The PDK used here is ASAP7 with modified .lib files: the timing, capacitance and power values were changed, while the .lef, .gds and wire RC files are unchanged. All results below are for the modified .lib, and differ from what the original PDK gives.

==> src/rtl/pwm_sample_scheduler.sv <==
// Paces buffered PCM samples into the PWM stage, one sample per PWM period, with priming,
// underrun silence and mute. Define PWM_SOFT_MUTE_EN for a stepped arithmetic-shift soft mute.
module pwm_sample_scheduler #(
    parameter int SAMPLE_WIDTH      = 16,
    parameter int PWM_COUNTER_WIDTH = 10,
    parameter int FIFO_DEPTH        = 8,
    parameter int PRIME_LEVEL       = 4
) (
    input  logic                          clk,
    input  logic                          rst,
    input  logic                          enable,
    input  logic                          mute,
    input  logic                          s_valid,
    output logic                          s_ready,
    input  logic [SAMPLE_WIDTH-1:0]       s_data,
    output logic [SAMPLE_WIDTH-1:0]       sample_out,
    output logic                          sample_strobe,
    output logic [$clog2(FIFO_DEPTH):0]   fifo_level,
    output logic [15:0]                   underrun_count,
    output logic [1:0]                    state_o
);
    localparam int AW = $clog2(FIFO_DEPTH);
    localparam int LW = AW + 1;
    localparam logic [LW-1:0] DEPTH_L = LW'(FIFO_DEPTH);
    localparam logic [LW-1:0] PRIME_L = LW'(PRIME_LEVEL);

    typedef enum logic [1:0] {
        S_IDLE     = 2'd0,
        S_PRIME    = 2'd1,
        S_RUN      = 2'd2,
        S_UNDERRUN = 2'd3
    } state_t;

    state_t                        state_q, state_d;
    logic [PWM_COUNTER_WIDTH-1:0]  cnt_q, cnt_d;
    logic [SAMPLE_WIDTH-1:0]       mem_q [FIFO_DEPTH];
    logic [AW-1:0]                 wr_ptr_q, wr_ptr_d, rd_ptr_q, rd_ptr_d;
    logic [LW-1:0]                 level_q, level_d;
    logic [SAMPLE_WIDTH-1:0]       sample_q, sample_d;
    logic                          strobe_q, strobe_d;
    logic [15:0]                   ucnt_q, ucnt_d;
    logic                          tick, push, pop;
    logic [SAMPLE_WIDTH-1:0]       head, shaped;

    assign tick = (cnt_q == '1);
    assign head = mem_q[rd_ptr_q];
    // Readiness uses the pre-pop level, so a full FIFO refuses a push even while popping.
    assign s_ready = !rst && (level_q < DEPTH_L);
    assign push    = s_valid && s_ready;

`ifdef PWM_SOFT_MUTE_EN
    localparam int AT_W = $clog2(SAMPLE_WIDTH + 1);
    localparam logic [AT_W-1:0] AT_MAX = AT_W'(SAMPLE_WIDTH);
    logic [AT_W-1:0] atten_q, atten_d;

    always_comb begin
        atten_d = atten_q;
        if (tick) begin
            if (mute) begin
                if (atten_q != AT_MAX) atten_d = atten_q + AT_W'(1);
            end else if (atten_q != '0) begin
                atten_d = atten_q - AT_W'(1);
            end
        end
        shaped = (atten_d == AT_MAX) ? '0 : SAMPLE_WIDTH'($signed(head) >>> atten_d);
    end

    always_ff @(posedge clk) begin
        if (rst) atten_q <= '0;
        else     atten_q <= atten_d;
    end
`else
    always_comb begin
        shaped = mute ? '0 : head;
    end
`endif

    always_comb begin
        state_d  = state_q;
        sample_d = sample_q;
        strobe_d = tick;
        ucnt_d   = ucnt_q;
        pop      = 1'b0;
        cnt_d    = cnt_q + PWM_COUNTER_WIDTH'(1);
        if (!enable) begin
            state_d = S_IDLE;
            if (tick) sample_d = '0;
        end else begin
            case (state_q)
                S_IDLE: begin
                    state_d = S_PRIME;
                    if (tick) sample_d = '0;
                end
                S_PRIME, S_UNDERRUN: begin
                    if (level_q >= PRIME_L) state_d = S_RUN;
                    if (tick) sample_d = '0;
                end
                S_RUN: begin
                    if (tick) begin
                        if (level_q == '0) begin
                            state_d  = S_UNDERRUN;
                            sample_d = '0;
                            if (ucnt_q != 16'hFFFF) ucnt_d = ucnt_q + 16'd1;
                        end else begin
                            pop      = 1'b1;
                            sample_d = shaped;
                        end
                    end
                end
            endcase
        end
        wr_ptr_d = wr_ptr_q + AW'(push);
        rd_ptr_d = rd_ptr_q + AW'(pop);
        level_d  = level_q + LW'(push) - LW'(pop);
    end

    always_ff @(posedge clk) begin
        if (push) mem_q[wr_ptr_q] <= s_data;
    end

    always_ff @(posedge clk) begin
        if (rst) begin
            state_q  <= S_IDLE;
            cnt_q    <= '0;
            wr_ptr_q <= '0;
            rd_ptr_q <= '0;
            level_q  <= '0;
            sample_q <= '0;
            strobe_q <= 1'b0;
            ucnt_q   <= '0;
        end else begin
            state_q  <= state_d;
            cnt_q    <= cnt_d;
            wr_ptr_q <= wr_ptr_d;
            rd_ptr_q <= rd_ptr_d;
            level_q  <= level_d;
            sample_q <= sample_d;
            strobe_q <= strobe_d;
            ucnt_q   <= ucnt_d;
        end
    end

    assign sample_out     = sample_q;
    assign sample_strobe  = strobe_q;
    assign fifo_level     = level_q;
    assign underrun_count = ucnt_q;
    assign state_o        = state_q;
endmodule

==> config.mk <==
export PLATFORM = asap7
export DESIGN_NAME = pwm_sample_scheduler
export DESIGN_NICKNAME = d
export VERILOG_FILES = /design/src/rtl/pwm_sample_scheduler.sv
export SDC_FILE = /design/constraint.sdc
export NUM_CORES = 1
export LEC_CHECK = 0
export BUFFER_PORTS_ARGS = -buffer_cell BUFx2_ASAP7_75t_R
export CAP_MARGIN = 15
export CELL_PAD_IN_SITES_DETAIL_PLACEMENT = 1
export CELL_PAD_IN_SITES_GLOBAL_PLACEMENT = 2
export CORE_MARGIN = 1
export CORE_UTILIZATION = 40
export CORNER = TC
export DETAILED_ROUTE_END_ITERATION = 10
export PLACE_DENSITY = 0.79
export SETUP_SLACK_MARGIN = 30.0
export SYNTH_ARGS = -nofsm -noshare
export SYNTH_HDL_FRONTEND = slang
export SYNTH_SLANG_ARGS = --single-unit
export TC_NLDM_LIB_FILES = /design/modified/asap7sc7p5t_AO_RVT_TT_nldm_211120.lib /design/modified/asap7sc7p5t_INVBUF_RVT_TT_nldm_220122.lib /design/modified/asap7sc7p5t_OA_RVT_TT_nldm_211120.lib /design/modified/asap7sc7p5t_SIMPLE_RVT_TT_nldm_211120.lib /design/modified/asap7sc7p5t_SEQ_RVT_TT_nldm_220123.lib
==> constraint.sdc <==
# times in ps, capacitances in fF
create_clock -name clk -period 360 [get_ports clk]
set_input_delay 36 -clock clk [delete_from_list [all_inputs] [get_ports clk]]
set_output_delay 36 -clock clk [all_outputs]
set_load 5 [all_outputs]
==> asap7_excerpts/config.mk <==
# Excerpt of asap7/config.mk
# A value set with ?= is a default, which the design's own settings replace.
export DONT_USE_CELLS          = *x1p*_ASAP7* *xp*_ASAP7*
export DONT_USE_CELLS          += SDF* ICG*
export PLACE_DENSITY ?= 0.60
export MIN_ROUTING_LAYER       ?= M2
export MIN_CLK_ROUTING_LAYER   ?= M4
export MAX_ROUTING_LAYER       ?= M7
==> asap7_excerpts/tech.lef <==
# Excerpt of asap7/lef/asap7_tech_1x_201209.lef
LAYER M2
  TYPE ROUTING ;
  DIRECTION HORIZONTAL ;
  WIDTH 0.018 ;
  PITCH 0.045 0.036 ;
END M2
LAYER M3
  TYPE ROUTING ;
  DIRECTION VERTICAL ;
  PITCH 0.036 ;
  WIDTH 0.018 ;
END M3
LAYER M4
  TYPE ROUTING ;
  DIRECTION HORIZONTAL ;
  PITCH 0.048 ;
  WIDTH 0.024 ;
END M4
LAYER M5
  TYPE ROUTING ;
  DIRECTION VERTICAL ;
  PITCH 0.048 ;
  WIDTH 0.024 ;
END M5
LAYER M6
  TYPE ROUTING ;
  DIRECTION HORIZONTAL ;
  PITCH 0.064 ;
  WIDTH 0.032 ;
END M6
LAYER M7
  TYPE ROUTING ;
  DIRECTION VERTICAL ;
  PITCH 0.064 ;
  WIDTH 0.032 ;
  TYPE ROUTING ;
  DIRECTION VERTICAL ;
END M7
# Excerpt of asap7/lef/asap7sc7p5t_28_R_1x_220121a.lef
SITE asap7sc7p5t
  CLASS CORE ;
  SIZE 0.054 BY 0.270 ;
END asap7sc7p5t
==> asap7_excerpts/setRC.tcl <==
# Excerpt of asap7/setRC.tcl
# Resistance in kohm and capacitance in fF, per um of wire. Final timing uses extracted values instead.
set_layer_rc -layer M2 -resistance 4.62311E-02 -capacitance 1.84542E-01
set_layer_rc -layer M3 -resistance 3.63251E-02 -capacitance 1.53955E-01
set_layer_rc -layer M4 -resistance 2.03083E-02 -capacitance 1.89434E-01
set_layer_rc -layer M5 -resistance 1.93005E-02 -capacitance 1.71593E-01
set_layer_rc -layer M6 -resistance 1.18619E-02 -capacitance 1.76146E-01
set_layer_rc -layer M7 -resistance 1.25311E-02 -capacitance 1.47030E-01
set_wire_rc -signal -resistance 3.23151E-02 -capacitance 1.73323E-01
set_wire_rc -clock -resistance 5.13971E-02 -capacitance 1.44549E-01
==> asap7_excerpts/modified/cells.lib <==
/* modified .lib: these are not the original PDK's values */
/* An excerpt, not the whole library; the values are the modified ones that the flow read. It holds,
   for a selection of cell families, the type with the most total area after synthesis of run 1. It
   also covers part of the worst setup path after synthesis of run 1. Some of that path's arcs have
   their delay table, with only the index points near the path's slews and loads. Where several
   tables fit an arc's edges, the slowest sets its delay; tables that set no delay on this path are
   left out. The other tables are samples, cut to their first index points. Units and nominal
   conditions, the same in each file, are given once. Everything else is left out. */
/* /design/modified/asap7sc7p5t_AO_RVT_TT_nldm_211120.lib (modified) */
library (asap7sc7p5t_AO_RVT_TT_nldm_211120) {
  delay_model : table_lookup;
  capacitive_load_unit (1,ff);
  leakage_power_unit : "1pW";
  time_unit : "1ps";
  voltage_unit : "1V";
  nom_voltage : 0.7;
  lu_table_template (delay_template_7x7_x1) {
    variable_1 : input_net_transition;
    variable_2 : total_output_net_capacitance;
  }
  power_lut_template (power_template_7x7_x1) {
    variable_1 : input_transition_time;
    variable_2 : total_output_net_capacitance;
  }
  cell (AO21x1_ASAP7_75t_R) {
    area : 0.08748;
    leakage_power () {
      value : 80.0798;
    }
    pin (Y) {
      direction : output;
      function : "(A1 * A2) + (B)";
      timing () {
        related_pin : "A1";
        timing_sense : positive_unate;
        timing_type : combinational;
        cell_rise (delay_template_7x7_x1) {
          index_1 ("5, 10, 20");
          index_2 ("0.72, 1.44, 2.88");
          values ( \
            "11.4434, 13.6894, 17.7707", \
            "12.2038, 14.4487, 18.5263", \
            "13.6005, 15.8478, 19.9337" \
          );
        }
      }
      internal_power () {
        related_pin : "B";
        when : "(!A1 * !A2)";
        rise_power (power_template_7x7_x1) {
          index_1 ("5, 10, 20");
          index_2 ("0.72, 1.44");
          values ( \
            "0.0889434, 0.0925109", \
            "0.0852826, 0.0886486", \
            "0.0816957, 0.0845325" \
          );
        }
      }
    }
    pin (A1) {
      direction : input;
      capacitance : 0.578266;
      rise_capacitance : 0.578266;
      fall_capacitance : 0.569378;
    }
    pin (A2) {
      direction : input;
      capacitance : 0.592821;
      rise_capacitance : 0.592821;
      fall_capacitance : 0.592394;
    }
    pin (B) {
      direction : input;
      capacitance : 0.593566;
      rise_capacitance : 0.58709;
      fall_capacitance : 0.593566;
    }
  }
}
/* /design/modified/asap7sc7p5t_INVBUF_RVT_TT_nldm_220122.lib (modified) */
library (asap7sc7p5t_INVBUF_RVT_TT_nldm_211120) {
  lu_table_template (delay_template_7x7_x1) {
    variable_1 : input_net_transition;
    variable_2 : total_output_net_capacitance;
  }
  cell (BUFx2_ASAP7_75t_R) {
    area : 0.0729;
    leakage_power () {
      value : 152.797;
    }
    pin (Y) {
      direction : output;
      function : "A";
      timing () {
        related_pin : "A";
        timing_sense : positive_unate;
        timing_type : combinational;
        cell_rise (delay_template_7x7_x1) {
          index_1 ("5, 10");
          index_2 ("1.44, 2.88");
          values ( \
            "9.25511, 11.0671", \
            "10.2266, 12.0006" \
          );
        }
      }
    }
    pin (A) {
      direction : input;
      capacitance : 0.630449;
      rise_capacitance : 0.630449;
      fall_capacitance : 0.630391;
    }
  }
  cell (INVx1_ASAP7_75t_R) {
    area : 0.04374;
    leakage_power () {
      value : 35.2996;
    }
    pin (Y) {
      direction : output;
      function : "!A";
      timing () {
        related_pin : "A";
        timing_sense : negative_unate;
        timing_type : combinational;
        cell_rise (delay_template_7x7_x1) {
          index_1 ("5, 10, 20");
          index_2 ("0.72, 1.44, 2.88");
          values ( \
            "6.21643, 8.85712, 14.018", \
            "7.82942, 10.4543, 15.5816", \
            "10.4339, 13.7417, 19.0481" \
          );
        }
      }
    }
    pin (A) {
      direction : input;
      capacitance : 0.675722;
      rise_capacitance : 0.675722;
      fall_capacitance : 0.675415;
    }
  }
}
/* /design/modified/asap7sc7p5t_OA_RVT_TT_nldm_211120.lib (modified) */
library (asap7sc7p5t_OA_RVT_TT_nldm_211120) {
  lu_table_template (delay_template_7x7_x1) {
    variable_1 : input_net_transition;
    variable_2 : total_output_net_capacitance;
  }
  cell (OA211x2_ASAP7_75t_R) {
    area : 0.11664;
    leakage_power () {
      value : 133.095;
    }
    pin (Y) {
      direction : output;
      function : "(A1 * B * C) + (A2 * B * C)";
    }
    pin (A1) {
      direction : input;
      capacitance : 0.575949;
      rise_capacitance : 0.570085;
      fall_capacitance : 0.575949;
    }
    pin (A2) {
      direction : input;
      capacitance : 0.609951;
      rise_capacitance : 0.609648;
      fall_capacitance : 0.609951;
    }
    pin (B) {
      direction : input;
      capacitance : 0.464698;
      rise_capacitance : 0.464698;
      fall_capacitance : 0.457308;
    }
    pin (C) {
      direction : input;
      capacitance : 0.477256;
      rise_capacitance : 0.477256;
      fall_capacitance : 0.46711;
    }
  }
  cell (OA31x2_ASAP7_75t_R) {
    area : 0.2187;
    pin (Y) {
      direction : output;
      function : "(A1 * B1) + (A2 * B1) + (A3 * B1)";
      timing () {
        related_pin : "A3";
        timing_sense : positive_unate;
        timing_type : combinational;
        cell_fall (delay_template_7x7_x1) {
          index_1 ("10, 20, 40");
          index_2 ("1.44, 2.88");
          values ( \
            "20.6881, 23.633", \
            "23.0497, 25.9808", \
            "27.3178, 30.335" \
          );
        }
      }
    }
    pin (A1) {
      direction : input;
      capacitance : 1.04047;
      rise_capacitance : 1.02136;
      fall_capacitance : 1.04047;
    }
    pin (A2) {
      direction : input;
      capacitance : 1.04585;
      rise_capacitance : 1.02866;
      fall_capacitance : 1.04585;
    }
    pin (A3) {
      direction : input;
      capacitance : 1.2551;
      rise_capacitance : 1.2551;
      fall_capacitance : 1.25336;
    }
    pin (B1) {
      direction : input;
      capacitance : 0.592124;
      rise_capacitance : 0.592124;
      fall_capacitance : 0.582978;
    }
  }
}
/* /design/modified/asap7sc7p5t_SIMPLE_RVT_TT_nldm_211120.lib (modified) */
library (asap7sc7p5t_SIMPLE_RVT_TT_nldm_211120) {
  lu_table_template (delay_template_7x7_x1) {
    variable_1 : input_net_transition;
    variable_2 : total_output_net_capacitance;
  }
  power_lut_template (power_template_7x7_x1) {
    variable_1 : input_transition_time;
    variable_2 : total_output_net_capacitance;
  }
  cell (AND2x2_ASAP7_75t_R) {
    area : 0.08748;
    pin (Y) {
      direction : output;
      function : "(A * B)";
      timing () {
        related_pin : "B";
        timing_sense : positive_unate;
        timing_type : combinational;
        cell_fall (delay_template_7x7_x1) {
          index_1 ("5, 10");
          index_2 ("1.44, 2.88, 5.76");
          values ( \
            "13.8755, 16.1345, 20.002", \
            "15.1095, 17.3809, 21.2463" \
          );
        }
      }
    }
    pin (A) {
      direction : input;
      capacitance : 0.478493;
      rise_capacitance : 0.478493;
      fall_capacitance : 0.465402;
    }
    pin (B) {
      direction : input;
      capacitance : 0.521059;
      rise_capacitance : 0.520765;
      fall_capacitance : 0.521059;
    }
  }
  cell (AND3x1_ASAP7_75t_R) {
    area : 0.08748;
    leakage_power () {
      value : 96.7296;
    }
    pin (Y) {
      direction : output;
      function : "(A * B * C)";
    }
    pin (A) {
      direction : input;
      capacitance : 0.583857;
      rise_capacitance : 0.583211;
      fall_capacitance : 0.583857;
    }
    pin (B) {
      direction : input;
      capacitance : 0.547485;
      rise_capacitance : 0.547485;
      fall_capacitance : 0.53569;
    }
    pin (C) {
      direction : input;
      capacitance : 0.546767;
      rise_capacitance : 0.546767;
      fall_capacitance : 0.533884;
    }
  }
  cell (FAx1_ASAP7_75t_R) {
    area : 0.20412;
    leakage_power () {
      value : 165.507;
    }
    pin (CON) {
      direction : output;
      function : "(!A * !B) + (!A * !CI) + (!B * !CI)";
      timing () {
        related_pin : "CI";
        timing_sense : negative_unate;
        timing_type : combinational;
        when : "(A * !B)";
        cell_fall (delay_template_7x7_x1) {
          index_1 ("5, 10, 20");
          index_2 ("0.72, 1.44, 2.88");
          values ( \
            "10.7285, 13.9769, 20.3526", \
            "11.9936, 15.2515, 21.6327", \
            "14.3528, 17.6313, 24.0845" \
          );
        }
      }
    }
    pin (SN) {
      direction : output;
      function : "(A * B * !CI) + (A * !B * CI) + (!A * B * CI) + (!A * !B * !CI)";
    }
    pin (A) {
      direction : input;
      capacitance : 1.91831;
      rise_capacitance : 1.91445;
      fall_capacitance : 1.91831;
    }
    pin (B) {
      direction : input;
      capacitance : 2.09655;
      rise_capacitance : 2.09565;
      fall_capacitance : 2.09655;
    }
    pin (CI) {
      direction : input;
      capacitance : 1.56918;
      rise_capacitance : 1.56692;
      fall_capacitance : 1.56918;
    }
  }
  cell (NAND2x1_ASAP7_75t_R) {
    area : 0.08748;
    leakage_power () {
      value : 82.112;
    }
    pin (Y) {
      direction : output;
      function : "(!A) + (!B)";
      timing () {
        related_pin : "A";
        timing_sense : negative_unate;
        timing_type : combinational;
        cell_rise (delay_template_7x7_x1) {
          index_1 ("5, 10, 20");
          index_2 ("0.72, 1.44, 2.88");
          values ( \
            "9.54693, 12.274, 17.593", \
            "11.1251, 13.9417, 19.2429", \
            "14.4906, 17.2541, 22.6211" \
          );
        }
      }
    }
    pin (A) {
      direction : input;
      capacitance : 1.44567;
      rise_capacitance : 1.44567;
      fall_capacitance : 1.3928;
    }
    pin (B) {
      direction : input;
      capacitance : 1.44588;
      rise_capacitance : 1.44371;
      fall_capacitance : 1.44588;
    }
  }
  cell (NOR2x1_ASAP7_75t_R) {
    area : 0.08748;
    leakage_power () {
      value : 74.6771;
    }
    pin (Y) {
      direction : output;
      function : "(!A * !B)";
      timing () {
        related_pin : "B";
        timing_sense : negative_unate;
        timing_type : combinational;
        cell_rise (delay_template_7x7_x1) {
          index_1 ("10, 20");
          index_2 ("0.72, 1.44");
          values ( \
            "4.75959, 6.23741", \
            "6.01617, 7.75435" \
          );
        }
      }
      internal_power () {
        related_pin : "B";
        rise_power (power_template_7x7_x1) {
          index_1 ("5, 10");
          index_2 ("0.72, 1.44, 2.88");
          values ( \
            "0.148253, 0.151158, 0.153246", \
            "0.143552, 0.148023, 0.149263" \
          );
        }
      }
    }
    pin (A) {
      direction : input;
      capacitance : 1.06144;
      rise_capacitance : 1.02157;
      fall_capacitance : 1.06144;
    }
    pin (B) {
      direction : input;
      capacitance : 1.07821;
      rise_capacitance : 1.07821;
      fall_capacitance : 1.07559;
    }
  }
  cell (OR3x1_ASAP7_75t_R) {
    area : 0.08748;
    leakage_power () {
      value : 122.495;
    }
    pin (Y) {
      direction : output;
      function : "(A) + (B) + (C)";
    }
    pin (A) {
      direction : input;
      capacitance : 0.875433;
      rise_capacitance : 0.875433;
      fall_capacitance : 0.87233;
    }
    pin (B) {
      direction : input;
      capacitance : 0.818532;
      rise_capacitance : 0.80178;
      fall_capacitance : 0.818532;
    }
    pin (C) {
      direction : input;
      capacitance : 0.818955;
      rise_capacitance : 0.80064;
      fall_capacitance : 0.818955;
    }
  }
  cell (OR3x2_ASAP7_75t_R) {
    area : 0.10206;
    pin (Y) {
      direction : output;
      function : "(A) + (B) + (C)";
      timing () {
        related_pin : "B";
        timing_sense : positive_unate;
        timing_type : combinational;
        cell_fall (delay_template_7x7_x1) {
          index_1 ("20, 40, 80");
          index_2 ("5.76, 11.52");
          values ( \
            "40.3183, 49.4985", \
            "44.3344, 53.4692", \
            "51.3855, 60.7549" \
          );
        }
      }
    }
    pin (A) {
      direction : input;
      capacitance : 0.875361;
      rise_capacitance : 0.875361;
      fall_capacitance : 0.874261;
    }
    pin (B) {
      direction : input;
      capacitance : 0.815646;
      rise_capacitance : 0.798817;
      fall_capacitance : 0.815646;
    }
    pin (C) {
      direction : input;
      capacitance : 0.859096;
      rise_capacitance : 0.841965;
      fall_capacitance : 0.859096;
    }
  }
  cell (XNOR2x2_ASAP7_75t_R) {
    area : 0.16038;
    leakage_power () {
      value : 160.845;
    }
    pin (Y) {
      direction : output;
      function : "(A * B) + (!A * !B)";
      timing () {
        related_pin : "B";
        timing_sense : negative_unate;
        timing_type : combinational;
        when : "!A";
        cell_fall (delay_template_7x7_x1) {
          index_1 ("5, 10");
          index_2 ("1.44, 2.88, 5.76");
          values ( \
            "24.9145, 27.5822, 31.9193", \
            "25.9976, 28.6405, 32.9815" \
          );
        }
      }
    }
    pin (A) {
      direction : input;
      capacitance : 1.02129;
      rise_capacitance : 1.01681;
      fall_capacitance : 1.02129;
    }
    pin (B) {
      direction : input;
      capacitance : 0.987365;
      rise_capacitance : 0.987365;
      fall_capacitance : 0.877559;
    }
  }
}
/* /design/modified/asap7sc7p5t_SEQ_RVT_TT_nldm_220123.lib (modified) */
library (asap7sc7p5t_SEQ_RVT_TT_nldm_220123) {
  lu_table_template (delay_template_7x7) {
    variable_1 : input_net_transition;
    variable_2 : total_output_net_capacitance;
  }
  power_lut_template (passive_power_template_7x1) {
    variable_1 : input_transition_time;
  }
  cell (DFFHQNx1_ASAP7_75t_R) {
    area : 0.2916;
    leakage_power () {
      value : 268.792;
    }
    pin (QN) {
      direction : output;
      function : "IQN";
      timing () {
        related_pin : "CLK";
        timing_sense : non_unate;
        timing_type : rising_edge;
        cell_fall (delay_template_7x7) {
          index_1 ("5, 10");
          index_2 ("1.44, 2.88, 5.76");
          values ( \
            "31.8963, 37.1353, 44.9639", \
            "32.9909, 38.2304, 46.0592" \
          );
        }
      }
    }
    pin (CLK) {
      direction : input;
      capacitance : 0.550694;
      rise_capacitance : 0.550382;
      fall_capacitance : 0.550694;
      internal_power () {
        when : "(!D * !QN)";
        fall_power (passive_power_template_7x1) {
          index_1 ("5, 10");
          values ( \
            "0.476285, 0.473436" \
          );
        }
      }
    }
    pin (D) {
      direction : input;
      capacitance : 0.648234;
      rise_capacitance : 0.648234;
      fall_capacitance : 0.644619;
    }
    ff (IQN,IQNN) {
      clocked_on : "CLK";
      next_state : "!D";
    }
  }
}
# results with the modified .lib
* After elaboration in Yosys (flattened, before gate mapping) *
Memory sizes are Yosys's and may differ from the RTL's. A register that Yosys moved wholly into a read port is not among the register bits.
Cells that the tools add are included.

word-level totals
  bits in registers = 55
  memory bits (writable) = 128
  input port bits = 21
  output and inout bits = 40
  word-level logic and storage cells = 54
  memories = 1

operators by class
  add/subtract/negate cells = 6
  $lt $le $gt $ge = 2
  eq/ne operators = 9
  multiplexer cells = 17
  bitwise operators = 1
  reduce and logical (&&, ||, !) cells = 10

memories
  name   depth  bits a word  rd ports  clocked after memory_dff  wr ports  RTL line  source
  mem_q  8      16           1         1                         1         36        logic [SAMPLE_WIDTH-1:0] mem_q [FIFO_DEPTH];

operators by type and width
  cell                                                                    number
  16-bit two-way mux                                                      5
  16-bit one-hot mux with 2 select lines                                  1
  16-bit by 1-bit adder with 16-bit output (second input constant)        1
  16-bit inequality test (second input constant)                          1
  10-bit by 1-bit adder with 10-bit output (second input constant)        1
  10-bit == test (second input constant)                                  1
  3-bit by 1-bit adder with 3-bit output                                  2
  1-bit two-way mux                                                       6
  2-bit two-way mux                                                       3
  2-bit inequality test (second input constant)                           3
  2-bit one-hot mux with 3 select lines                                   1
  5-bit AND reduction                                                     1
  4-bit by 1-bit adder with 4-bit output                                  1
  2-bit == test (second input constant)                                   2
  4-bit by 3-bit >= comparator with 1-bit output (second input constant)  1
  4-bit logical NOT                                                       1
  4-bit < comparator (second input constant)                              1
  2-bit OR reduction                                                      2
  4-bit by 1-bit subtractor with 4-bit output                             1
  3-bit two-way mux                                                       1
  3-bit inequality test (second input constant)                           1
  3-bit AND reduction                                                     1
  3-bit OR reduction                                                      1
  2-bit by 1-bit == test with 1-bit output (second input constant)        1
  4 further kinds                                                         5

* Longest topological paths before layout *
Gate-level depths: netlist of run 1.

  depth after elaboration = 7
  depth in mapped cells = 9
  mapped depth without buffers = 9

* Least setup slack after synthesis of run 1 *
No wires, ideal clock.

  path type = register -> register
  start point = register cnt_q[3]
  end point = register level_q[2] (netlist: fifo_level[2])
  setup time = 3.1 ps
  data arrival time = 260.4 ps
  data required time = 356.9 ps
  setup slack = 96.5 ps
  stages on the path, launching flop included = 10
  buffers on the path = 0
  clock period less this slack = 263.5 ps
  path through = DFFHQNx1 OR5x2 OR3x2 OA31x2 NOR2x1 OR2x2 FAx1 XNOR2x2 XNOR2x2 AND2x2

between the ends
  word-level cells in the longest chain between the ends = 5

RTL lines
  element                                      RTL line  source
  start, declared                              35        logic [PWM_COUNTER_WIDTH-1:0] cnt_q, cnt_d;
  start signal, assigned                       133       cnt_q <= cnt_d;
  10-bit == test                               45        assign tick = (cnt_q == '1);
  1-bit two-way mux                            99        if (tick) begin
  1-bit two-way mux                            89        case (state_q)
  1-bit two-way mux                            85        if (!enable) begin
  4-bit by 1-bit subtractor with 4-bit output  114       level_d = level_q + LW'(push) - LW'(pop);
  end signal, assigned                         136       level_q <= level_d;
  end, declared                                38        logic [LW-1:0] level_q, level_d;

No other way between the ends.
A chain may end at the register's enable or synchronous reset.

* Worst setup path in the final report of run 1 *
Same ends and word-level chain as after synthesis.

* Use of the excerpt's cells after synthesis of run 1 *
instances and area
  cell type                      number  total area (sq um)
  DFFHQNx1                       183     53.363
  NOR2x1                         124     10.848
  AO21x1                         120     10.498
  NAND2x1                        102     8.923
  OA211x2                        72      8.398
  INVx1                          116     5.074
  BUFx2                          63      4.593
  OR3x1                          49      4.287
  AND3x1                         18      1.575
  AND2x2                         14      1.225
  XNOR2x2                        6       0.962
  OA31x2                         1       0.219
  FAx1                           1       0.204
  OR3x2                          1       0.102
  types not in the excerpt (18)  97      11.474
  total                          967     121.743

* Slew, load and delay along the worst setup path after synthesis of run 1 *
No wires, ideal clock.

launch
  path type = register -> register
  clock arrival at the launching flip-flop = 0.0 ps

arc by arc
  cell type  pins       edges         input transition (ps)  fanout  output load (fF)  cell delay (ps)
  DFFHQNx1   CLK to QN  rise to fall  0.0                    3       2.96              36.2
  OR5x2      D to Y     fall to fall  22.3                   6       5.46              59.0
  OR3x2      B to Y     fall to fall  29.1                   6       6.87              43.9
  OA31x2     A3 to Y    fall to fall  27.3                   2       1.69              25.1
  NOR2x1     B to Y     fall to rise  11.8                   2       1.35              6.3
  OR2x2      B to Y     rise to rise  8.6                    1       1.57              16.1
  FAx1       CI to CON  rise to fall  10.1                   1       0.88              12.7
  XNOR2x2    B to Y     fall to rise  24.8                   1       0.99              24.0
  XNOR2x2    B to Y     rise to fall  8.1                    1       0.52              23.9
  AND2x2     B to Y     fall to fall  7.0                    1       0.64              13.1

at the end point
  data arrival time = 260.4 ps
  data required time = 356.9 ps
  setup slack = 96.5 ps

# results with the modified .lib
==> summary.md, run 1 <==
| Metric | Value |
|---|---|
| Outcome | `finished, final reports clean` |
| Vias in the first global route | `approximately 7500` |
| Root buffer cell | `BUFx4` |
| Worst Setup End Kind | `flop` |
| Multi-input gate area | `58.13 um^2` |
| Number of fillers in the final layout | `1904` |
| Total setup buffers inserted after CTS | `0` |
| Share of the cycle needed by the critical path after routing | `0.7665` |
| Syn Std Cell Area | `about 120 um^2` |
| Depth of the CTS H-tree | `4` |
| Yosys warning total | `1` |
| Placement Cell Area | `126.5 um^2` |
| DR pass1 iterations | `3` |
| Clock latency on the worst-skew pair | `49 ps` |
| Max Freq | `3624 MHz` |
| Worst reg-to-reg path cell count | `9` |
| Avg Inst Size Synth | `0.1259 um^2` |
| Final routed wire length divided by cell count | `2.103 um` |
| Worst reg2reg startpoint | `cnt_q[3]` |
| Layout area overhead | `9.688%` |
| Asr flop ratio synth | `0` |
| Worst Hold Endpoint | `mem_q[1][15]` |
| WL final | `2397 um` |
| Die Outline Area | `~380 um^2` |
| I/O pin count | `61` |
| Std-Cell Core Area | `300.5 um^2` |
| Worst hold slack | `6.791 ps` |
| Max IR drop VDD | `approximately 3900 uV` |
| R2R Setup Slk | `84 ps` |
| Max_slew headroom | `0.5818` |
| Number of remaining DRC errors | `0` |
| Number of gates resized after cts | `0` |
| Hold Crit Depth | `2` |
| Detailed-route via count | `7876` |
| Bufs on Longest Clock Path | `2` |
| Final hold violations | `0` |
| Starting DRC count in detailed routing | `211` |
| Count of mapped cells out of synthesis | `967` |
| GRT Resource Usage Total | `0.07855` |
| DP HPWL | `between 1000 and 1500 um` |
| MaxCap Viol Count | `0` |
| Unrepaired setup endpoints after global routing | `false` |
| Number of nets with antenna violations after detailed routing | `0` |
| Fin. max-slew vios | `0` |
| Startpoint type of the worst setup path | `flop` |
| Sequential cell area fraction in the yosys report | `0.4383` |
| Largest net degree at the start of global routing | `43` |
| Nets | `1021` |
| Slew at the pin closest to its max-slew limit | `roughly 130 ps` |
| Residual overflow from global routing | `0` |
| Post-route cell area | `133.5 um^2` |
| Routability-driven placement congestion ratio | `0.5248` |
| Worst EP arrival | `320 ps` |
| Total nets after synthesis | `989` |
| Final setup vio count | `0` |
| Clock-pin slew of the registers on the worst-case setup and hold paths | `14 ps` |
| First-pass GRT wire length | `3799 um` |
| Floorplan die width | `~20 um` |
| IO Port Bufs | `60` |
| Max Clock Skew | `5.036 ps` |
| Beginning of the worst hold path | `s_data[15]` |
| Number of inserted diodes | `0` |
| Synth cell types | `32` |
| Share of layout cells above drive strength 1 | `0.2362` |
| Largest driver fanout on the critical path | `6` |
| Endpoint required time on the critical path | `404 ps` |
| Final TNS setup | `0 ps` |
| TritonCTS Buffers | `17` |
| Starting Density | `0.4052` |
| Count of hold buffers inserted by post-cts repair | `1` |
| Worst min path class | `primary input to flop` |
| Number of storage elements in the synthesis netlist | `183` |
| Main synth FF type | `DFFHQNx1` |
| Cell Rows | `64` |
| Via-per-instance ratio | `between 6 and 7` |
| Pwr/cell area | `10350 nW/um^2` |
| Final period demand of the worst path | `between 200 and 300 ps` |
| Number of clock sinks | `183` |
| FF/Latch Area | `53.39 um^2` |
| Die span in y | `19.45 um` |
| Static leakage power | `119.4 nW` |
| Capture instance of the worst register-to-register path | `fifo_level[2]` |
| TritonCTS clock tree | `done` |
| Kind of critical path | `flop to flop` |
[power breakdown]
group / internal [mW] / switching (mW) / total (mW)
logic: 0.0995 / 0.104 / 0.203
registers: 0.607 / 0.0677 / 0.675
clock network: 0.213 / 0.292 / 0.505
[final cells by class]
class,instances,area share
Timing Repair Buffer,80,0.04706
Clock inverter,13,0.02184
Tap cell,128,0.02795
Clock buffer,19,0.03003
Inverter,116,0.03800
Multi-Input combinational cell,601,0.4353
Sequential cell,183,0.3998
[Yosys cell counts, types with 2 or more instances]
library cell / instances / area [um^2]
AO21x1: 120 / 10.50
OAI21x1: 12 / 1.400
OR4x1: 8 / 0.8165
INVx1: 116 / 5.074
OA211x2: 72 / 8.398
XOR2x2: 3 / 0.4811
XNOR2x2: 6 / 0.9623
AND4x1: 6 / 0.6124
DFFHQNx1: 183 / 53.36
AND2x2: 14 / 1.225
AND5x1: 5 / 0.5832
OR2x2: 8 / 0.6998
OR3x1: 49 / 4.287
NOR2x1: 124 / 10.85
OR5x1: 9 / 1.050
AND3x1: 18 / 1.575
NAND2x1: 102 / 8.923
BUFx3: 2 / 0.1750
OAI22x1: 16 / 2.333
AOI21x1: 3 / 0.3499
BUFx2: 63 / 4.593
OA21x2: 18 / 1.837
[critical path, stage by stage (launching register included)]
cell and delay, ps:
DFFHQNx1 40, OR5x2 60, OR3x2 45, OA31x2 26, NOR2x1 7, OR2x2 16
FAx1 13, XNOR2x2 24, XNOR2x2 24, AND2x2 13
[flip-flops by register name (all words and copies together), names as in the netlist]
register,cells
mem_q,128
sample_out,16
wr_ptr_q,3
sample_strobe,1
state_o,2
rd_ptr_q,3
underrun_count,16
fifo_level,4
cnt_q,10
[cell families after synthesis]
family / Yosys count / synth area share
AOI/OAI and AO/OA: 243 / 0.2071
xor gates and xnor gates: 9 / 0.01186
adders and majority gates: 1 / 0.001677
buffers and inverters: 183 / 0.08419
DFF: 183 / 0.4383
and+or+nand+nor: 348 / 0.2569
[worst max path at each step]
stage,cells past startpoint,end,start
floorplan,9,fifo_level[2],cnt_q[3]
global placement,9,fifo_level[2],cnt_q[3]
global route,9,fifo_level[2],fifo_level[2]
detailed placement,9,fifo_level[2],fifo_level[0]
finish,9,fifo_level[2],cnt_q[3]
CTS,9,fifo_level[2],cnt_q[0]
[placed cells by master, fill, tap and decap left out, types with 5 or more instances in the layout]
master,synthesis,final
DFFHQNx1,183,182
NOR2x1,124,124
AO21x1,120,120
INVx1,116,116
NAND2x1,102,102
OA211x2,72,72
BUFx2,63,61
OR3x1,49,49
AND3x1,18,18
OA21x2,18,18
OAI22x1,16,16
BUFx10,0,16
BUFx3,2,16
AND2x2,14,14
OAI21x1,12,12
OR5x1,9,9
OR4x1,8,8
OR2x2,8,8
AND4x1,6,6
XNOR2x2,6,6
AND5x1,5,5
[metal layers]
| metal | vias up | wire length (um) | GRT usage |
|---|---|---|---|
| M1 | 3268 | - | - |
| M2 | 4342 | 1074 | 0.1826 |
| M3 | 202 | 1171 | 0.1590 |
| M4 | 64 | 94 | 0.01885 |
| M5 | 0 | 57 | 0.02087 |
| M6 | 0 | 0 | 0 |
| M7 | - | 0 | 0 |
[through the flow]
| step | cells | util | setup slack, ps | power [mW] |
|---|---|---|---|---|
| floorplan | 967 | - | 96.55 | 0.8623 |
| global placement | 1107 | 0.4211 | 90.56 | 0.8872 |
| detailed placement | 1107 | 0.4211 | 87.02 | 0.8890 |
| CTS | 1140 | 0.4444 | 85.44 | 1.394 |
| global route | 1140 | 0.4444 | 78.97 | 1.427 |
| finish | 1140 | 0.4444 | 84.08 | 1.383 |
(Power assumes the default switching activity.)
==> run 2: changes to the inputs <==
==> constraint.sdc (replaced) <==
# times in ps, capacitances in fF
create_clock -name clk -period 288 [get_ports clk]
set_input_delay 28.8 -clock clk [delete_from_list [all_inputs] [get_ports clk]]
set_output_delay 28.8 -clock clk [all_outputs]
set_load 5 [all_outputs]
# results with the modified .lib
==> summary.md, run 2 (synthesis gave the netlist of run 1 again) <==
| Metric | Value |
|---|---|
| Worst EP arrival | `288 ps (-32 ps)` |
| Largest driver fanout on the critical path | `3 (-3)` |
| Share of layout cells above drive strength 1 | `0.2587 (+0.02249)` |
| Cell Rows | `64 (unchanged)` |
| DP HPWL | `1529 um (+6.3%)` |
| Unrepaired setup endpoints after global routing | `false` |
| Clock power share | `0.352 (-0.013)` |
| Final period demand of the worst path | `249.9 ps (-26.02 ps)` |
| Final routed wire length divided by cell count | `2.092 um (-0.52%)` |
| Bufs on Longest Clock Path | `2 (unchanged)` |
| Number of fillers in the final layout | `1926 (+1.2%)` |
| Die span in y | `19.45 um (unchanged)` |
| Detailed-routed wire length on M3 | `1195 um (+2.0%)` |
| Largest net degree at the start of global routing | `56 (+30%)` |
| Clock latency on the worst-skew pair | `48 ps (about the same)` |
| Internal | `1.150 mW (+25%)` |
| Number of inserted diodes | `0 (unchanged)` |
| Number of flip-flops under the largest register name | `128 (unchanged)` |
| Max Clock Skew | `4.300 ps (-0.7363 ps)` |
| Combinational share of power | `0.153 (+0.006)` |
| Via-per-instance ratio | `6.858 (-0.74%)` |
| DR pass1 iterations | `4 (+1)` |
| Die Outline Area | `378.1 um^2 (unchanged)` |
| Floorplan die width | `19.45 um (unchanged)` |
| Slowest cell on the critical path | `OR4x1` |
| Std-Cell Core Area | `300.5 um^2 (unchanged)` |
| Routability-driven placement congestion ratio | `0.5261 (+0.25%)` |
| Layout Utilization | `0.4479 (+0.003494)` |
| Depth of the CTS H-tree | `4 (unchanged)` |
| Switching power as a share of total power | `0.3250 (-0.009835)` |
| WL final | `2443 um (+1.9%)` |
| Final setup vio count | `0 (unchanged)` |
| Nets | `1049 (+2.7%)` |
| Detailed-route via count | `8010 (+1.7%)` |
| Commonest non-fill, non-tap cell in the layout | `DFFHQNx1` |
| Number of clock sinks | `183 (unchanged)` |
| Starting DRC count in detailed routing | `141 (-33%)` |
| Post-route worst setup slack | `38.10 ps (-45.98 ps)` |
| Static leakage power | `122.6 nW (+2.7%)` |
| TritonCTS Buffers | `17 (unchanged)` |
| WL M4 | `112 um (+19%)` |
| Starting Density | `0.4052 (unchanged)` |
| Worst min path class | `primary input to flop` |
| Max IR drop VDD | `4673 uV (+21%)` |
| First-pass GRT wire length | `3887 um (+2.3%)` |
| Root buffer cell | `BUFx4` |
| Critical path cell sequence | `OR4x1, INVx1, AND5x2, NOR2x1, OR2x2, FAx1, XNOR2x2, XNOR2x2, AND2x2` |
| Max Freq | `4002 MHz (+10%)` |
| I/O pin count | `61 (unchanged)` |
| Reported net switching power | `0.5540 mW (+20%)` |
| M2 wire length | `1089 um (+1.4%)` |
| Pre-CTS WS | `21.82 ps (-65.20 ps)` |
| Register bank with the most flops | `mem_q` |
| IO Port Bufs | `60 (unchanged)` |
| Most frequent cells in the layout | `182 x DFFHQNx1, 124 x NOR2x1, 120 x AO21x1` |
| Outcome | `finished, final reports clean` |
| Family with the most delay on the worst path | `simple AND/OR/NAND/NOR gates` |
| GRT Resource Usage Total | `0.08015 (+0.001599)` |
| TritonCTS clock tree | `done` |
| Number of remaining DRC errors | `0 (unchanged)` |
| Worst Setup End Kind | `flop` |
| Fin. max-slew vios | `0 (unchanged)` |
| Top cell by count, worst path | `XNOR2x2` |
| Vias in the first global route | `7611 (+1.7%)` |
| Portion of total power attributed to sequential cells | `0.495 (+0.007)` |
| Final hold violations | `0 (unchanged)` |
| Residual overflow from global routing | `0 (unchanged)` |
| Kind of critical path | `flop to flop` |
| Endpoint required time on the critical path | `326 ps (-78 ps)` |
| Largest stage delay on the critical path | `41 ps (-20 ps)` |
| MaxCap Viol Count | `0 (unchanged)` |
| Layout area overhead | `10.55%` |
| Final TNS setup | `0 ps (unchanged)` |
| Share of the cycle needed by the critical path after routing | `0.8677 (+0.1013)` |
| Startpoint type of the worst setup path | `flop` |
| Slew at the pin closest to its max-slew limit | `100.5 ps (-33.34 ps)` |
| Pwr/cell area | `12660 nW/um^2 (+22%)` |
| Number of nets with antenna violations after detailed routing | `0 (unchanged)` |
| Count of buffer and inverter cells on the critical path | `1 (+1)` |
| Max_slew headroom | `0.6860 (+0.1042)` |
| Clock-pin slew of the registers on the worst-case setup and hold paths | `12 ps (-3 ps)` |
run 2: per-stage QoR:
stage                     hold WS, ps  cell area, um^2  total power [mW]  instances
final                           2.247            134.6             1.704       1168
after global routing           0.1140            134.6             1.759       1168
after floorplan                 31.76            121.7             1.078        967
after global placement          34.64            127.2             1.111       1115
after CTS                      0.1080            133.7             1.715       1159
after detailed placement        34.66            127.2             1.114       1115
run 2: repair_timing:
action | CTS | global route
setup endpoints to repair | 1 | 4
gates resized for setup | 0 | 2
setup buffers | 1 | 4
hold buffers | 11 | 5
pin swaps | 2 | 1
endpoints found under the hold margin | 50 | 21
run 2: path summary, 6_finish.rpt:
| path | start | to | slack [ps] | cells after the start |
|---|---|---|---|---|
| worst max-delay path | cnt_q[8] | fifo_level[2] | 38 | 9 |
| worst min-delay path | s_data[8] | mem_q[2][8] | 2 | 2 |
| worst max register to register | cnt_q[8] | fifo_level[2] | 38 | 9 |
| worst min register to register | sample_out[12] | sample_out[12] | 35 | 1 |
run 2: area by class of cell:
cell class | instances | area, um^2 | share of cell area
timing repair buffer | 108 | 8.456 | 0.06283
tap | 128 | 3.732 | 0.02773
inverter | 116 | 5.074 | 0.03770
multi-input combinational | 601 | 58.32 | 0.4333
clock inverter | 9 | 1.341 | 0.009966
clock buffer | 23 | 4.272 | 0.03174
sequential | 183 | 53.39 | 0.3967
run 2: power groups by stage:
stage | Clock, mW | Sequential [mW] | Combinational (mW)
floorplan | 0 | 0.852 | 0.226
global placement | 0 | 0.858 | 0.254
CTS | 0.609 | 0.846 | 0.260
detailed placement | 0 | 0.858 | 0.256
global route | 0.631 | 0.850 | 0.278
finish | 0.600 | 0.844 | 0.261
run 2: layer usage:
layer  vias up  track usage  share of wire
M3         204       0.1622           0.49
M6           0            0              0
M4          54      0.02490          0.046
M1        3324            -              -
M7           -            0              0
M2        4428       0.1830           0.45
M5           0      0.01916          0.018
==> run 3: changes to the inputs <==
--- a/config.mk
+++ b/config.mk
@@ -10,10 +10,11 @@
 export CELL_PAD_IN_SITES_DETAIL_PLACEMENT = 1
 export CELL_PAD_IN_SITES_GLOBAL_PLACEMENT = 2
 export CORE_MARGIN = 1
-export CORE_UTILIZATION = 40
+export CORE_UTILIZATION = 41
 export CORNER = TC
+export CTS_BUF_LIST = BUFx2_ASAP7_75t_R BUFx4_ASAP7_75t_R BUFx8_ASAP7_75t_R
 export DETAILED_ROUTE_END_ITERATION = 10
-export PLACE_DENSITY = 0.79
+export PLACE_DENSITY = 0.81
 export SETUP_SLACK_MARGIN = 30.0
 export SYNTH_ARGS = -nofsm -noshare
 export SYNTH_HDL_FRONTEND = slang
# results with the modified .lib
==> summary.md, run 3 (synthesis gave the netlist of run 1 again) <==
| Metric | Value |
|---|---|
| Outcome | `finished, final reports clean` |
| Fin. max-slew vios | `0 (unchanged)` |
| Residual overflow from global routing | `0 (unchanged)` |
| DR pass1 iterations | `4 (unchanged)` |
| Clock latency on the worst-skew pair | `45 ps (-3 ps)` |
| Unrepaired setup endpoints after global routing | `false` |
| Number of flip-flops under the largest register name | `128 (unchanged)` |
| Worst min path class | `primary input to flop` |
| Number of clock sinks | `183 (unchanged)` |
| Nets | `1032 (-1.6%)` |
| Share of the cycle needed by the critical path after routing | `0.8745 (+0.006802)` |
| TritonCTS clock tree | `done` |
| Layout area overhead | `8.647%` |
| I/O pin count | `61 (unchanged)` |
| Die span in y | `19.23 um (-1.1%)` |
| FF/Latch Area | `53.39 um^2 (unchanged)` |
| Root buffer cell | `BUFx4` |
| Final routed wire length divided by cell count | `2.069 um (-1.1%)` |
| Std-Cell Core Area | `292.1 um^2 (-2.8%)` |
| Final period demand of the worst path | `251.9 ps (+1.959 ps)` |
| IO Port Bufs | `60 (unchanged)` |
| Largest driver fanout on the critical path | `11 (+8)` |
| Routing layer with the top usage in global route | `M2` |
| Vias in the first global route | `7543 (-0.89%)` |
| Number of nets with antenna violations after detailed routing | `0 (unchanged)` |
| M2 capacity usage during global routing | `0.1889 (+0.005895)` |
| Largest net degree at the start of global routing | `49 (-13%)` |
| M4 track demand over resource | `0.02456 (-0.0003406)` |
| Worst Setup End Kind | `flop` |
| Register bank with the most flops | `mem_q` |
| Final TNS setup | `0 ps (unchanged)` |
| Worst hold slack | `1.094 ps (-1.153 ps)` |
| WL final | `2377 um (-2.7%)` |
| Pwr/cell area | `12220 nW/um^2 (-3.5%)` |
| Max Clock Skew | `4.395 ps (+0.09485 ps)` |
| Commonest non-fill, non-tap cell in the layout | `DFFHQNx1` |
| Final hold violations | `0 (unchanged)` |
| Routability-driven placement congestion ratio | `0.5234 (-0.51%)` |
| Multi-input gate area | `58.31 um^2 (about the same)` |
| TritonCTS Buffers | `17 (unchanged)` |
| Detailed-route via count | `7997 (-0.16%)` |
| Via-per-instance ratio | `6.960 (+1.5%)` |
| Most frequent cells in the layout | `182 x DFFHQNx1, 124 x NOR2x1, 120 x AO21x1` |
| Startpoint type of the worst setup path | `flop` |
| Share of layout cells above drive strength 1 | `0.2454 (-0.01330)` |
| First-pass GRT wire length | `3751 um (-3.5%)` |
| GRT Resource Usage Total | `0.07978 (-0.0003756)` |
| Cell Rows | `63 (-1.6%)` |
| Largest stage delay on the critical path | `54 ps (+14 ps)` |
| Floorplan die width | `19.23 um (-1.1%)` |
| Slowest cell on the critical path | `OR5x2` |
| Max IR drop VDD | `3995 uV (-14%)` |
| Starting Density | `0.4168 (+0.01161)` |
| Starting DRC count in detailed routing | `193 (+37%)` |
| Depth of the CTS H-tree | `4 (unchanged)` |
| Number of inserted diodes | `0 (unchanged)` |
| Critical path cell sequence | `OR5x2, BUFx3, OR2x2, OR3x1, BUFx3, OR4x1, AO21x1` |
| Slew at the pin closest to its max-slew limit | `90.05 ps (-10.44 ps)` |
| Clock-pin slew of the registers on the worst-case setup and hold paths | `16 ps (+4 ps)` |
| Kind of critical path | `flop to flop` |
| Worst EP arrival | `292 ps (+4 ps)` |
| Bufs on Longest Clock Path | `2 (unchanged)` |
| Max Freq | `3970 MHz (-0.78%)` |
| Die Outline Area | `369.8 um^2 (-2.2%)` |
| MaxCap Viol Count | `0 (unchanged)` |
| Static leakage power | `119.1 nW (-2.8%)` |
| GR Layer Usage M3 | `0.1598 (-0.002370)` |
| Number of fillers in the final layout | `1938 (+0.62%)` |
| Number of remaining DRC errors | `0 (unchanged)` |
| DP HPWL | `1468 um (-4.0%)` |
| Max_slew headroom | `0.7186 (+0.03262)` |
| Top cell by count, worst path | `BUFx3` |
| Final setup vio count | `0 (unchanged)` |
| Endpoint required time on the critical path | `328 ps (+2 ps)` |
-- run 3: cell count changes in the layout (fill, tap and decap cells not counted), sizes merged --
cell / change
INV: +5
BUF: -21
CKINVDC: -1
-- run 3: worst paths after layout --
kind                 startpoint                 to  slack (ps)  cells after the start
setup / recovery       cnt_q[4]  underrun_count[2]          36                      7
hold / removal        s_data[5]        mem_q[4][5]           1                      2
setup reg to reg       cnt_q[4]  underrun_count[2]          36                      7
hold reg to reg   sample_out[8]      sample_out[8]          35                      1
-- run 3: area by class of cell --
type / instances / area share
Sequential cell: 183 / 0.4037
Timing Repair Buffer: 91 / 0.05478
Clock inverter: 13 / 0.01080
Multi-Input combinational cell: 601 / 0.4408
Inverter: 116 / 0.03836
Clock buffer: 19 / 0.02381
Tap cell: 126 / 0.02778
-- run 3: worst max-delay path, delay by kind of cell, from the launching register on --
kind	cells	cell delay [ps]
simple gates	4	162
compound gates	1	15
buf+inv	2	31
flops	1	37
-- run 3: where the power goes --
part           internal (mW)  total (mW)  leakage [nW]  switching (mW)
clock network          0.194       0.519          5.76           0.325
registers              0.757       0.841          47.4          0.0833
logic                  0.126       0.257          66.0           0.130
-- run 3: timing repair --
item / in CTS / in global routing
pin swaps: 0 / 1
hold buffers: 1 / 0
setup buffers: 4 / 1
endpoints found under the hold margin: 1 / 0
setup endpoints to repair: 1 / 1
resized for setup: 0 / 1
-- run 3: per-stage QoR --
step	setup WS [ps]	util	cell area, um^2	instances	total power [mW]
2_1_floorplan	25.20	-	121.7	967	1.078
3_3_place_gp	30.33	0.4348	127.0	1111	1.109
3_5_place_dp	29.07	0.4348	127.0	1111	1.112
4_1_cts	30.21	0.4519	132.0	1148	1.628
5_1_grt	31.30	0.4528	132.3	1149	1.668
6_report	36.14	0.4528	132.3	1149	1.616
-- run 3: metal layers --
metal | vias to the layer above | wire length [um]
M1 | 3290 | -
M2 | 4394 | 1058
M4 | 40 | 148
M5 | 0 | 37
M7 | - | 0
M3 | 273 | 1133
M6 | 0 | 0
